**config.mk**
```make
export PLATFORM = asap7
export DESIGN_NAME = sumatoria_ctrl_flat
export DESIGN_NICKNAME = d
export VERILOG_FILES = /design/src/rtl/sumatoria_ctrl_if.sv /design/src/rtl/sumatoria_ctrl.sv /design/src/flat_wrapper.sv
export SDC_FILE = /design/constraint.sdc
export NUM_CORES = 1
export LEC_CHECK = 0
export ABC_AREA = 1
export BUFFER_PORTS_ARGS = -buffer_cell BUFx2_ASAP7_75t_R
export CAP_MARGIN = 20
export CORE_MARGIN = 1.2
export CORE_UTILIZATION = 62
export CORNER = TC
export DETAILED_ROUTE_END_ITERATION = 12
export PLACE_DENSITY = 0.84
export SKIP_CTS_REPAIR_TIMING = 1
export SYNTH_ARGS = -nofsm -noshare
export SYNTH_HDL_FRONTEND = slang
export SYNTH_SLANG_ARGS = --single-unit
```
**constraint.sdc**
```tcl
# times in ps, capacitances in fF
create_clock -name clk -period 820 [get_ports clk]
set_input_delay 82 -clock clk [delete_from_list [all_inputs] [get_ports clk]]
set_output_delay 82 -clock clk [all_outputs]
set_load 0.5 [all_outputs]
```
**src/rtl/sumatoria_ctrl_if.sv**
```systemverilog
// Host/counter-facing bundle for the Sumatoria control and accumulate stage.
//
// Handshake: the host raises start for at least one cycle while busy=0 and
// done=0 (the block is idle); that cycle's target is captured. busy then stays
// high until the run ends, and done pulses for exactly one cycle when sum and
// overflow are final. result_valid stays high from done until the next
// accepted start. abort, sampled while busy, ends the run early with no done.
// start while busy or during done is ignored (no queueing).
interface sumatoria_ctrl_if #(
  parameter int COUNT_W = 11,
  parameter int SUM_W   = 22
);
  logic               start;
  logic               abort;
  logic [COUNT_W-1:0] target;
  logic [COUNT_W-1:0] count_in;
  logic               cnt_enable;
  logic               cnt_hard_reset;
  logic               busy;
  logic               done;
  logic               result_valid;
  logic [SUM_W-1:0]   sum;
  logic               overflow;
  logic [1:0]         dbg_state;

  modport slave (
    input  start, abort, target, count_in,
    output cnt_enable, cnt_hard_reset, busy, done, result_valid, sum,
           overflow, dbg_state
  );

  modport master (
    output start, abort, target, count_in,
    input  cnt_enable, cnt_hard_reset, busy, done, result_valid, sum,
           overflow, dbg_state
  );
endinterface

```
**src/rtl/sumatoria_ctrl.sv**
```systemverilog
// Control and accumulate stage for the Sumatoria datapath: clears and enables
// the external up-counter, adds every count it presents until the count equals
// the captured target, and reports S = 0+1+...+N with a sticky overflow flag.
module sumatoria_ctrl #(
  parameter int COUNT_W = 11,
  parameter int SUM_W   = 22
) (
  input logic             clk,
  input logic             rst,
  sumatoria_ctrl_if.slave ctrl
);

  localparam logic [1:0] S_IDLE  = 2'd0;
  localparam logic [1:0] S_CLEAR = 2'd1;
  localparam logic [1:0] S_ACCUM = 2'd2;
  localparam logic [1:0] S_DONE  = 2'd3;

  // One spare bit above the wider operand keeps the carry out of the
  // SUM_W-bit accumulator visible even when count_in is wider than sum.
  localparam int AW = ((SUM_W > COUNT_W) ? SUM_W : COUNT_W) + 1;

  logic [1:0]         state_q, state_d;
  logic [COUNT_W-1:0] target_q, target_d;
  logic [SUM_W-1:0]   sum_q, sum_d;
  logic               overflow_q, overflow_d;
  logic               result_valid_q, result_valid_d;
  logic               cnt_enable_q, cnt_enable_d;
  logic               cnt_hard_reset_q, cnt_hard_reset_d;
  logic               busy_q, busy_d;
  logic               done_q, done_d;
  logic [AW-1:0]      acc_wide;
  logic               acc_carry;

  // Zero-extended add of the current count; any bit above SUM_W is a carry out
  always_comb begin
    acc_wide  = AW'(sum_q) + AW'(ctrl.count_in);
    acc_carry = |acc_wide[AW-1:SUM_W];
  end

  // Next-state and datapath update; abort outranks the terminal compare
  always_comb begin
    state_d        = state_q;
    target_d       = target_q;
    sum_d          = sum_q;
    overflow_d     = overflow_q;
    result_valid_d = result_valid_q;
    case (state_q)
      S_IDLE: begin
        if (ctrl.start) begin
          state_d        = S_CLEAR;
          target_d       = ctrl.target;
          sum_d          = '0;
          overflow_d     = 1'b0;
          result_valid_d = 1'b0;
        end
      end
      S_CLEAR: begin
        state_d = ctrl.abort ? S_IDLE : S_ACCUM;
      end
      S_ACCUM: begin
        // The value seen in the abort cycle is still added, so the partial
        // sum covers every ACCUM cycle that actually happened.
        sum_d = acc_wide[SUM_W-1:0];
        if (acc_carry) begin
          overflow_d = 1'b1;
        end
        if (ctrl.abort) begin
          state_d = S_IDLE;
        end else if (ctrl.count_in == target_q) begin
          state_d        = S_DONE;
          result_valid_d = 1'b1;
        end
      end
      S_DONE: begin
        state_d = S_IDLE;
      end
      default: begin
        state_d = S_IDLE;
      end
    endcase
  end

  // Registered outputs are decoded from the state being entered
  always_comb begin
    cnt_hard_reset_d = (state_d == S_CLEAR);
    cnt_enable_d     = (state_d == S_ACCUM);
    busy_d           = (state_d == S_CLEAR) || (state_d == S_ACCUM);
    done_d           = (state_d == S_DONE);
  end

  // State and output registers with asynchronous active-low reset
  always_ff @(posedge clk or negedge rst) begin
    if (!rst) begin
      state_q          <= S_IDLE;
      target_q         <= '0;
      sum_q            <= '0;
      overflow_q       <= 1'b0;
      result_valid_q   <= 1'b0;
      cnt_enable_q     <= 1'b0;
      cnt_hard_reset_q <= 1'b0;
      busy_q           <= 1'b0;
      done_q           <= 1'b0;
    end else begin
      state_q          <= state_d;
      target_q         <= target_d;
      sum_q            <= sum_d;
      overflow_q       <= overflow_d;
      result_valid_q   <= result_valid_d;
      cnt_enable_q     <= cnt_enable_d;
      cnt_hard_reset_q <= cnt_hard_reset_d;
      busy_q           <= busy_d;
      done_q           <= done_d;
    end
  end

  assign ctrl.cnt_enable     = cnt_enable_q;
  assign ctrl.cnt_hard_reset = cnt_hard_reset_q;
  assign ctrl.busy           = busy_q;
  assign ctrl.done           = done_q;
  assign ctrl.result_valid   = result_valid_q;
  assign ctrl.sum            = sum_q;
  assign ctrl.overflow       = overflow_q;
  assign ctrl.dbg_state      = state_q;

endmodule

```
**src/flat_wrapper.sv**
```systemverilog
// flat-port wrapper written by rule: the top's interface ports become plain ports
module sumatoria_ctrl_flat 
#(
  parameter int COUNT_W = 11,
  parameter int SUM_W   = 22
)
  (clk, rst, ctrl_start, ctrl_abort, ctrl_target, ctrl_count_in, ctrl_cnt_enable, ctrl_cnt_hard_reset, ctrl_busy, ctrl_done, ctrl_result_valid, ctrl_sum, ctrl_overflow, ctrl_dbg_state);
  sumatoria_ctrl_if #(.COUNT_W(COUNT_W), .SUM_W(SUM_W)) ctrl_i ();
  input logic clk;
  input logic rst;
  input wire logic [$bits(ctrl_i.start)-1:0] ctrl_start;
  input wire logic [$bits(ctrl_i.abort)-1:0] ctrl_abort;
  input wire logic [$bits(ctrl_i.target)-1:0] ctrl_target;
  input wire logic [$bits(ctrl_i.count_in)-1:0] ctrl_count_in;
  output wire logic [$bits(ctrl_i.cnt_enable)-1:0] ctrl_cnt_enable;
  output wire logic [$bits(ctrl_i.cnt_hard_reset)-1:0] ctrl_cnt_hard_reset;
  output wire logic [$bits(ctrl_i.busy)-1:0] ctrl_busy;
  output wire logic [$bits(ctrl_i.done)-1:0] ctrl_done;
  output wire logic [$bits(ctrl_i.result_valid)-1:0] ctrl_result_valid;
  output wire logic [$bits(ctrl_i.sum)-1:0] ctrl_sum;
  output wire logic [$bits(ctrl_i.overflow)-1:0] ctrl_overflow;
  output wire logic [$bits(ctrl_i.dbg_state)-1:0] ctrl_dbg_state;
  assign ctrl_i.start = ctrl_start;
  assign ctrl_i.abort = ctrl_abort;
  assign ctrl_i.target = ctrl_target;
  assign ctrl_i.count_in = ctrl_count_in;
  assign ctrl_cnt_enable = ctrl_i.cnt_enable;
  assign ctrl_cnt_hard_reset = ctrl_i.cnt_hard_reset;
  assign ctrl_busy = ctrl_i.busy;
  assign ctrl_done = ctrl_i.done;
  assign ctrl_result_valid = ctrl_i.result_valid;
  assign ctrl_sum = ctrl_i.sum;
  assign ctrl_overflow = ctrl_i.overflow;
  assign ctrl_dbg_state = ctrl_i.dbg_state;
  sumatoria_ctrl #(.COUNT_W(COUNT_W), .SUM_W(SUM_W)) u_core (.clk(clk), .rst(rst), .ctrl(ctrl_i));
endmodule
```
==> results.md <==
- Outcome: finished clean
- Post-synthesis share of cell area spent on xor and xnor gates: 10.3%
- Simple logic cell fraction of the synthesized area: 23.4%
- Post-route fraction of the period consumed by the critical path: 42.1%
- Most used flip-flop cell after synthesis: DFFASRHQNx1_ASAP7_75t_R
- Power density of the placed cells: 3660 nW/um^2
- Crit path DAT: 384 ps
- Number of pins exceeding their max-slew limit in the final report: 0
- Global-route total usage across every layer: 9.73%
- Proportion of layout cells with a drive suffix above 1: 24.5%
- Global placer's final weighted congestion: 0.589
- Largest cells by area after synthesis: DFFASRHQNx1_ASAP7_75t_R (34%), NOR2x1_ASAP7_75t_R (10%), XOR2x2_ASAP7_75t_R (6.3%)
- Sequential area share after synthesis: 33.9%
- Synthesized-area fraction occupied by ao, oa, aoi and oai cells: 23.0%
- Starting density of the core: 64.2%
- Post-layout minimum cycle time: 345 ps
- Insertion delay to the later sink of the worst-skew pair: 55 ps
- Clock tree from TritonCTS: done
- Fill count: 419
- CTS root buf: BUFx2_ASAP7_75t_R
- TritonCTS sink count: 41
- Core outline area: 71.4 sq um
- Syn-to-layout area delta: 15.9%
- Via count: 3372
- Cell Rows: 31
- Max-cap violations: 0
- Buffer levels on the longest clock path: 2
- Worst hold path type: in -> reg
- Peak supply drop: 1010 uV
- Number of distinct standard cells referenced by the synthesized netlist: 34
- Fraction of synthesized cell area taken by the top area cell type: 33.9%
- Post-layout nets: 472
- Required time worst endpoint: 859 ps
- Post-synthesis instance area: 45.9 sq um
- Synthesized-area fraction occupied by adder cells: 0.445%
- Floorplan die height: 11.0 um
- Combinational family with the most area after synthesis: simple AND/OR/NAND/NOR gates
- Achievable clock frequency: 2890 MHz
- Pre-CTS WS: 475 ps
- Leading cell types in the layout, fill and taps excluded: INVx1_ASAP7_75t_R (61), BUFx2_ASAP7_75t_R (60), NOR2x1_ASAP7_75t_R (53)
- Total die area: 121 sq um
- Startpoint of the worst setup timing path: u_core.ctrl.dbg_state[0]
- Number of global-route vias before repair: 3307
- End of the worst register-to-register path: u_core.ctrl.sum[16]
- Slack of the worst reg-to-reg path: 475 ps
- Maximum fanout count along the critical path: 14
- Measured slew at the worst slew-check pin: 181 ps
- Final worst slack: 475 ps
- Overall power after layout: 195 uW
- Mean number of vias per cell: 6.65
- First-pass detailed-route iteration total: 4
- CTS Buf Count: 5
- Drt initial violations: 75
- Antenna cells: 0
- Worst Skew: 5.22 ps
- Synth warnings: 1
- Number of nets with antenna violations after routing: 0
- Average detailed-routed wire length per instance: 1.86 um
- Total congestion overflow after global routing: 0
- Leakage power: 35.3 nW
- Synth Area per Inst: 0.130 sq um
- Ports: 56
- Number of hold violations in the final report: 0
- Global-route wire length before repair: 1.56 mm
- Count of port buffers added during placement: 55
- Worst Setup Path Type: reg -> reg
- Width of the die: 11.0 um
- Setup violation total in the final timing report: 0
- Deepest level of the CTS H-tree: 2
- DR DRC count: 0
- RSZ-0062 raised after global routing: no
- Worst max-slew margin expressed relative to the limit: 43.3%
- Asr flop ratio synth: 100%
- Most common cell after layout, fill and taps aside: INVx1_ASAP7_75t_R
- Syn Inst Count: 352
- Element type at the critical path start: flip-flop
- Capturing element type of the critical path: flip-flop
- Clock transition time at the flip-flop clock pins of the worst setup and hold paths: 39 ps
- DPL Wire Length: 771 um
- Endpoint of the most critical setup path: u_core.ctrl.sum[16]
- Largest area contributor in the synthesized netlist: DFFASRHQNx1_ASAP7_75t_R
- Number of synthesized register bits: 41
- Worst r2r src: u_core.ctrl.dbg_state[0]
- Setup TNS: 0 ps
- Largest net degree at the start of global routing: 42
- Number of cells traversed by the worst register-to-register path: 7
- Post-Route WL: 944 um
==> area by class of cell <==
class                           instances  area (sq um)  share of cell area, %
Inverter                               68          3.08                   5.79
Tap cell                               62          1.81                   3.40
Tie cell                               41          1.79                   3.38
Sequential cell                        41          15.5                   29.3
Clock buffer                            6         0.569                   1.07
Clock inverter                          1        0.0729                  0.137
Multi-Input combinational cell        232          26.2                   49.3
Timing Repair Buffer                   56          4.10                   7.71
==> through the flow <==
| stage | util [%] | area (sq um) | hold slack, ps | cells |
|---|---|---|---|---|
| 6_report | 74.4 | 53.1 | 39.4 | 507 |
| 3_5_place_dp | 73.5 | 52.5 | 58.5 | 500 |
| 5_1_grt | 74.4 | 53.1 | 35.1 | 507 |
| 3_3_place_gp | 73.5 | 52.5 | 59.8 | 500 |
| 4_1_cts | 74.4 | 53.1 | 39.3 | 507 |
| 2_1_floorplan | - | 47.6 | 55.8 | 392 |
==> layer usage <==
metal,up-vias,GRT usage [%],wire length (um)
M1,1264,-,-
M2,1839,22.0,323
M3,233,19.8,468
M4,36,2.89,118
M5,0,2.72,33
M6,0,0,0
M7,-,0,0
==> synthesized netlist by cell type (3+ instances only) <==
cell type / n
OAI22x1_ASAP7_75t_R: 10
AO21x1_ASAP7_75t_R: 22
XNOR2x1_ASAP7_75t_R: 4
AOI22x1_ASAP7_75t_R: 4
NOR3x1_ASAP7_75t_R: 3
AO32x1_ASAP7_75t_R: 5
NOR2x1_ASAP7_75t_R: 53
AO22x1_ASAP7_75t_R: 4
AOI211x1_ASAP7_75t_R: 3
BUFx2_ASAP7_75t_R: 6
INVx1_ASAP7_75t_R: 61
XNOR2x2_ASAP7_75t_R: 6
DFFASRHQNx1_ASAP7_75t_R: 41
OA21x2_ASAP7_75t_R: 6
BUFx6f_ASAP7_75t_R: 4
INVx2_ASAP7_75t_R: 7
NAND2x1_ASAP7_75t_R: 30
NAND3x1_ASAP7_75t_R: 4
XOR2x2_ASAP7_75t_R: 18
AOI21x1_ASAP7_75t_R: 19
OR4x1_ASAP7_75t_R: 4
AND2x2_ASAP7_75t_R: 5
OAI21x1_ASAP7_75t_R: 18
==> sequential cells by signal, summed over array words and instances, names as in the netlist <==
| signal | flops |
|---|---|
| u_core.target_q | 11 |
| u_core.ctrl.overflow | 1 |
| u_core.ctrl.result_valid | 1 |
| u_core.ctrl.sum | 22 |
| u_core.ctrl.dbg_state | 2 |
| u_core.ctrl.done | 1 |
| u_core.ctrl.cnt_enable | 1 |
| u_core.ctrl.cnt_hard_reset | 1 |
| u_core.ctrl.busy | 1 |
==> how the worst min path moves through the flow <==
stage | from | endpoint | slack (ps) | cells past startpoint
CTS | ctrl_target[4] | u_core.target_q[4] | 39 | 2
floorplan | u_core.ctrl.overflow | u_core.ctrl.overflow | 56 | 1
global placement | u_core.ctrl.overflow | u_core.ctrl.overflow | 60 | 1
global route | ctrl_target[4] | u_core.target_q[4] | 35 | 2
finish | ctrl_target[4] | u_core.target_q[4] | 39 | 2
detailed placement | u_core.ctrl.overflow | u_core.ctrl.overflow | 59 | 1
==> worst max-delay path, cell delays in order, from the launching register on <==
cell                     delay, ps
DFFASRHQNx1_ASAP7_75t_R         93
INVx1_ASAP7_75t_R               27
NOR2x1_ASAP7_75t_R              61
INVx2_ASAP7_75t_R               63
AOI21x1_ASAP7_75t_R             33
NAND3x1_ASAP7_75t_R             25
NOR2x1_ASAP7_75t_R              16
NOR2x1_ASAP7_75t_R              13
==> power breakdown <==
group | internal [mW] | switching (mW) | leakage, nW | total, mW
clock | 0.0119 | 0.0198 | 0.725 | 0.0317
combinational | 0.0446 | 0.0519 | 28.2 | 0.0965
sequential | 0.0531 | 0.0134 | 6.32 | 0.0665
total | 0.110 | 0.0851 | 35.3 | 0.195
==> logic make-up (layout without fill, tap and decap cells) <==
group	after synthesis	count (layout)
compound gates	91	91
fa+ha+maj	1	1
flops	41	41
buf+inv	78	131
xor+xnor	29	29
other cells	1	41
simple gates	111	111
Power figures use the tool's default switching activity.
